<file path="src/rtl/alu_arbiter.sv">
// Two-port arbiter sharing one combinational ALU, with a registered response slot per port.
// Optional feature: define ALU_ARB_RR_EN for round-robin tie-breaking (default is fixed priority, port 0 wins).
module alu_arbiter #(
  parameter int DATA_W = 32,
  parameter int OP_W   = 6
) (
  input  logic              clk,
  input  logic              rst,
  input  logic              req0_valid,
  output logic              req0_ready,
  input  logic [OP_W-1:0]   req0_op,
  input  logic [DATA_W-1:0] req0_a,
  input  logic [DATA_W-1:0] req0_b,
  input  logic              req1_valid,
  output logic              req1_ready,
  input  logic [OP_W-1:0]   req1_op,
  input  logic [DATA_W-1:0] req1_a,
  input  logic [DATA_W-1:0] req1_b,
  output logic              rsp0_valid,
  input  logic              rsp0_ready,
  output logic [DATA_W-1:0] rsp0_result,
  output logic [2:0]        rsp0_flags,
  output logic              rsp1_valid,
  input  logic              rsp1_ready,
  output logic [DATA_W-1:0] rsp1_result,
  output logic [2:0]        rsp1_flags,
  output logic [OP_W-1:0]   alu_op,
  output logic [DATA_W-1:0] alu_a,
  output logic [DATA_W-1:0] alu_b,
  input  logic [DATA_W-1:0] alu_result,
  input  logic              alu_carry,
  input  logic              alu_zero,
  input  logic              alu_sign
);

  logic              elig0_s;
  logic              elig1_s;
  logic              gnt0_s;
  logic              gnt1_s;
  logic              rsp0_valid_r;
  logic              rsp1_valid_r;
  logic [DATA_W-1:0] rsp0_result_r;
  logic [DATA_W-1:0] rsp1_result_r;
  logic [2:0]        rsp0_flags_r;
  logic [2:0]        rsp1_flags_r;
  logic [2:0]        alu_flags_s;

`ifdef ALU_ARB_RR_EN
  logic              last_r;
`endif

  assign alu_flags_s = {alu_carry, alu_zero, alu_sign};

  // Eligibility and grant; a full response slot may be freed by a same-cycle pop
  always_comb begin
    elig0_s = 1'b0;
    elig1_s = 1'b0;
    gnt0_s  = 1'b0;
    gnt1_s  = 1'b0;
    if (rst) begin
      elig0_s = 1'b0;
      elig1_s = 1'b0;
    end else begin
      elig0_s = req0_valid && (!rsp0_valid_r || rsp0_ready);
      elig1_s = req1_valid && (!rsp1_valid_r || rsp1_ready);
    end
    if (elig0_s && elig1_s) begin
`ifdef ALU_ARB_RR_EN
      gnt0_s = last_r;
      gnt1_s = !last_r;
`else
      gnt0_s = 1'b1;
      gnt1_s = 1'b0;
`endif
    end else begin
      gnt0_s = elig0_s;
      gnt1_s = elig1_s;
    end
  end

  assign req0_ready = gnt0_s;
  assign req1_ready = gnt1_s;

  // ALU operand mux; idle cycles present all-zero operands
  always_comb begin
    alu_op = {OP_W{1'b0}};
    alu_a  = {DATA_W{1'b0}};
    alu_b  = {DATA_W{1'b0}};
    case ({gnt1_s, gnt0_s})
      2'b01: begin
        alu_op = req0_op;
        alu_a  = req0_a;
        alu_b  = req0_b;
      end
      2'b10: begin
        alu_op = req1_op;
        alu_a  = req1_a;
        alu_b  = req1_b;
      end
      default: begin
        alu_op = {OP_W{1'b0}};
        alu_a  = {DATA_W{1'b0}};
        alu_b  = {DATA_W{1'b0}};
      end
    endcase
  end

  // Port 0 response slot
  always_ff @(posedge clk) begin
    if (rst) begin
      rsp0_valid_r  <= 1'b0;
      rsp0_result_r <= {DATA_W{1'b0}};
      rsp0_flags_r  <= 3'b000;
    end else if (gnt0_s) begin
      rsp0_valid_r  <= 1'b1;
      rsp0_result_r <= alu_result;
      rsp0_flags_r  <= alu_flags_s;
    end else if (rsp0_valid_r && rsp0_ready) begin
      rsp0_valid_r  <= 1'b0;
    end else begin
      rsp0_valid_r  <= rsp0_valid_r;
    end
  end

  // Port 1 response slot
  always_ff @(posedge clk) begin
    if (rst) begin
      rsp1_valid_r  <= 1'b0;
      rsp1_result_r <= {DATA_W{1'b0}};
      rsp1_flags_r  <= 3'b000;
    end else if (gnt1_s) begin
      rsp1_valid_r  <= 1'b1;
      rsp1_result_r <= alu_result;
      rsp1_flags_r  <= alu_flags_s;
    end else if (rsp1_valid_r && rsp1_ready) begin
      rsp1_valid_r  <= 1'b0;
    end else begin
      rsp1_valid_r  <= rsp1_valid_r;
    end
  end

`ifdef ALU_ARB_RR_EN
  // Most recently granted port; reset to 1 so port 0 wins the first tie
  always_ff @(posedge clk) begin
    if (rst) begin
      last_r <= 1'b1;
    end else if (gnt0_s) begin
      last_r <= 1'b0;
    end else if (gnt1_s) begin
      last_r <= 1'b1;
    end else begin
      last_r <= last_r;
    end
  end
`endif

  assign rsp0_valid  = rsp0_valid_r;
  assign rsp0_result = rsp0_result_r;
  assign rsp0_flags  = rsp0_flags_r;
  assign rsp1_valid  = rsp1_valid_r;
  assign rsp1_result = rsp1_result_r;
  assign rsp1_flags  = rsp1_flags_r;

endmodule

</file>
<file path="config.mk">
export PLATFORM = ihp-sg13g2
export DESIGN_NAME = alu_arbiter
export DESIGN_NICKNAME = d
export VERILOG_FILES = /design/src/rtl/alu_arbiter.sv
export SDC_FILE = /design/constraint.sdc
export NUM_CORES = 1
export LEC_CHECK = 0
export BUFFER_PORTS_ARGS = -buffer_cell sg13g2_buf_2
export CORE_MARGIN = 24
export CORE_UTILIZATION = 25
export DETAILED_ROUTE_END_ITERATION = 6
export GPL_ROUTABILITY_DRIVEN = 0
export GPL_TIMING_DRIVEN = 0
export PLACE_DENSITY = 0.63
export SKIP_CTS_REPAIR_TIMING = 1
export SLEW_MARGIN = 40
export SYNTH_ARGS = -nofsm -noshare
export SYNTH_HDL_FRONTEND = slang
export SYNTH_SLANG_ARGS = --single-unit
</file>
<file path="constraint.sdc">
create_clock -name clk -period 0.88 [get_ports clk]
set_input_delay 0.088 -clock clk [delete_from_list [all_inputs] [get_ports clk]]
set_output_delay 0.088 -clock clk [all_outputs]
set_load 0.005 [all_outputs]
</file>
Yosys cells after proc, flatten, opt, wreduce, memory -nomap -nowiden --
Cells that the tools add are included. Widths: inputs -> output; s select.
Word-level totals: register bits after elaboration 72, word-level logic and storage cells 30, output and inout port bits 144, input port bits 181
Cells by class: reduce and logical (&&, ||, !) cells 11, equal/unequal tests 2, mux-type cells 11
Operator list (count):
- $pmux 32 s2 | 2
- $pmux 6 s2 | 1
- $mux 1 | 8
- $logic_and 1x1->1 | 5
- $reduce_bool 2->1 | 2
- $eq 2x1->1 const B | 1
- $eq 2x2->1 const B | 1
- $logic_not 1->1 | 2
- $logic_or 1x1->1 | 2

Logic depth before layout (Yosys ltp) --
word-level depth 8, mapped depth 8

Worst setup path before layout --
Ideal clock, no wire load.
path type register -> register, from register rsp0_valid_r, in the netlist rsp0_valid, to register rsp1_result_r[26], in the netlist rsp1_result[26], arrival time 0.832 ns, clock period less this slack 0.957 ns, setup time 0.125 ns, required time 0.755 ns, stages on the path, launching flop included 8, setup slack -0.077 ns, cell sequence dfrbpq_1 > nand2b_2 > a221oi_1 > buf_8 > buf_16 > buf_16 > nand2_2 > a21oi_2
On the way: cells in the longest elaborated chain, start to end 6
RTL lines:
- start, declared | line 40 | logic rsp0_valid_r;
- start signal, assigned | line 121 | rsp0_valid_r <= rsp0_valid_r;
- $logic_not 1->1 | line 64 | elig0_s = req0_valid && (!rsp0_valid_r || rsp0_ready);
- $logic_or 1x1->1 | line 64
- $logic_and 1x1->1 | line 64
- $mux 1 | line 60 | if (rst) begin
- $logic_and 1x1->1 | line 67 | if (elig0_s && elig1_s) begin
- $mux 1 | line 67
- end signal, assigned | line 129 | rsp1_result_r <= {DATA_W{1'b0}};
- end signal, assigned | line 133 | rsp1_result_r <= alu_result;
- end, declared | line 43 | logic [DATA_W-1:0] rsp1_result_r;
Every way passes these cells. A chain may end at the register's enable or synchronous reset.

Worst setup path after layout --
from register rsp0_valid_r, in the netlist rsp0_valid, to register rsp0_valid_r, in the netlist rsp0_valid
On the way: cells in the longest elaborated chain, start to end 7
RTL lines (line):
- $logic_not 1->1 | 64
- $logic_or 1x1->1 | 64
- $logic_and 1x1->1 | 64
- $mux 1 | 60
- $logic_and 1x1->1 | 67
- $mux 1 | 67
- $mux 1 / $reduce_bool 2->1 (equally long branches)
Several ways; a longest one is shown, not always the timed one.

==> results.py <==
metrics = {
    "clock_network": {
        "ctsLongestPathBuffers": 2,
        "insertion_delay_ns": 0.30,
        "cts.sinks": 72,
        "cts_buffers": 17,
        "cts_root_buffer": "buf_8",
        "cts_tree": "built",
        "htree_num_levels": 4,
        "clkTransAtPathRegs_ns": 0.03,
    },
    "timing": {
        "grt_setup_unrepaired": "true",
        "tightest_slew_ns": 0.223,
        "setup_ws_ns": -0.697,
        "drv_fanout": 1,
        "fin_crit_sh": 1.79,
        "hold_viol": 0,
        "slew_headroom": 0.911,
        "finClkSkew_ns": 0.00766,
        "max_freq_mhz": 634,
        "setup_viol": 139,
        "setup_tns_ns": -53.73,
        "min_period_ns": 1.58,
        "slew_viol_final": 0,
    },
    "setup_path": {
        "cp_slowest_stage_delay_ns": 0.19,
        "r2r_cells": 19,
        "worst_setup_path_end_kind": "flip-flop",
        "cp_data_required_time_ns": 1.04,
        "path_class": "reg2reg",
        "crit_slowest_cell": "dfrbpq_2",
        "path_cells": "nand2b_2 -> buf_1 -> buf_1 -> buf_1 -> buf_1 -> buf_1 -> buf_1 -> buf_1 -> buf_1 -> buf_1 -> buf_1 -> buf_1 -> buf_1 -> buf_1 -> buf_1 -> buf_1 -> buf_1 -> buf_1 -> a21oi_1",
        "worstPathArrival_ns": 1.74,
        "crit_path_frequent_cell": "buf_1",
        "start_kind": "flip-flop",
        "cp_max_fo": 4,
    },
    "die": {
        "core-area_sq_mm": 0.0308,
        "num_rows": 46,
        "taps": 0,
        "io_pins": 325,
        "initial_core_util": 0.256,
        "die_h_um": 225,
        "die-area_sq_mm": 0.0508,
        "die_w_um": 225,
    },
    "route": {
        "drt_drc_violations_left": 0,
        "antenna_left": 0,
        "drt_pass1_iterations": 4,
        "vias": 5432,
        "routed-wl-metal3_um": 15100,
        "drtIter0Drc": 289,
        "avgRoutedWirePerCell_um": 29.9,
        "viasPerCell": 4.99,
        "finalWirelength_um": 32500,
        "metal4_length_um": 901,
        "wl_metal2_um": 16400,
    },
    "layout": {
        "final_common_cell": "buf_2",
        "layout_common_cells": "buf_2 (331), nand2_1 (118), nand2b_1 (106)",
        "fillers": 1823,
        "antenna_cells": 0,
        "nets": 1263,
        "drive_gt1_frac": 0.460,
        "syn_to_final_growth_pct": 89.1,
        "final_util": 0.483,
    },
    "flow_run": {
        "drv_cap": 0,
    },
    "power": {
        "leakagePower_nw": 1140,
        "peakVddDrop_uv": 11000,
        "cellPowerDensity_mw_per_mm2": 702,
    },
    "synthesis": {
        "yosys_warnings": 1,
        "yosysTopAreaCellShare": 0.448,
        "yosys.area.top_type": "dfrbpq_1",
        "synth_cell_types": 17,
        "yosysSeqAreaShare": 0.448,
        "syn_area_per_cell_sq_um": 14.3,
        "synthCells": 552,
        "yosys-top-cells-area": "dfrbpq_1 (45%), nand2_1 (15%), nand2b_1 (12%)",
        "yosys_register_bits": 72,
        "synthesis.area_sq_mm": 0.00787,
    },
    "global_route": {
        "overflow": 0,
        "grt_use_total": 0.0775,
        "first_global_vias": 5143,
        "antenna_found_initial": 0,
        "grt_pass1_wl_um": 42300,
        "grt_max_degree": 17,
    },
    "status": {
        "violations": "fanout limit, setup timing",
        "status": "finished with violations",
    },
    "min_path": {
        "holdPathStages": 3,
        "hold_path_class": "in2reg",
    },
    "place": {
        "io_buffers": 323,
        "dp_hpwl_um": 26800,
    },
}
==> Yosys cell counts, drive strengths merged <==
| cell type | count |
|---|---|
| a21oi | 72 |
| tiehi | 1 |
| a221oi | 1 |
| o21ai | 70 |
| nor2 | 2 |
| inv | 2 |
| nand2 | 176 |
| buf | 48 |
| nand2b | 107 |
| and2 | 1 |
| dfrbpq | 72 |
==> cells by family (layout without fill, tap and decap cells) <==
family / after synthesis / in the layout / synth area share
flip-flops: 72 / 72 / 0.448
buffers and inverters: 50 / 515 / 0.0911
other: 1 / 72 / 0.000922
AND/OR/NAND/NOR: 286 / 286 / 0.293
AO/OA/AOI/OAI: 143 / 143 / 0.167
==> metal layers <==
| metal | global-route usage | share of wire | vias up |
|---|---|---|---|
| Metal1 | - | - | 2836 |
| Metal2 | 0.182 | 0.51 | 2472 |
| Metal3 | 0.133 | 0.47 | 122 |
| Metal4 | 0.000600 | 0.028 | 2 |
| Metal5 | 0 | 0.0011 | - |
==> worst max-delay path, delay by kind of cell, from the launching register on <==
kind                   cells  cell delay [ns]
and+or+nand+nor            1             0.07
buffers and inverters     17             1.11
DFF                        1             0.19
AOI/OAI and AO/OA          1             0.06
==> cell type report <==
type | count | area (sq um) | area share
inverters | 2 | 10.9 | 0.000731
flip-flops and latches | 72 | 3530 | 0.237
plain buffers | 46 | 965 | 0.0648
clock inverters | 8 | 43.5 | 0.00293
multi-input cells | 429 | 3960 | 0.266
repair buffers | 442 | 5100 | 0.343
tie cells | 72 | 523 | 0.0351
clock buffers | 17 | 749 | 0.0503
==> final timing paths <==
check                           slack, ns           start             end
worst max-delay path                -0.70      rsp0_valid      rsp0_valid
worst min-delay path                 0.02      req0_valid      rsp0_valid
worst max register to register      -0.70      rsp0_valid      rsp0_valid
worst min register to register       0.29  rsp0_result[5]  rsp0_result[5]
==> where the power goes <==
group | switching [mW] | internal, mW
logic | 0.772 | 1.10
clock network | 1.16 | 2.74
registers | 0.0521 | 4.62
==> registers in the layout (all words and copies together), names as in the netlist <==
name / flops
rsp0_result: 32
rsp1_result: 32
rsp0_flags: 3
rsp1_valid: 1
rsp1_flags: 3
rsp0_valid: 1
==> metrics by stage <==
| stage | hold WS (ns) | cell area, sq um | total power, mW | setup WS [ns] | std cells |
|---|---|---|---|---|---|
| after global placement | 0.264 | 11300 | 5.98 | -0.332 | 946 |
| final | 0.0211 | 14900 | 10.4 | -0.697 | 1088 |
| after CTS | -0.0513 | 12400 | 10.0 | -1.30 | 1016 |
| after detailed placement | 0.267 | 11600 | 6.05 | -1.15 | 991 |
| after floorplan | 0.187 | 8390 | 5.26 | -0.0631 | 623 |
| after global routing | 0.0135 | 14900 | 10.8 | -0.777 | 1088 |
(Power assumes the default switching activity.)
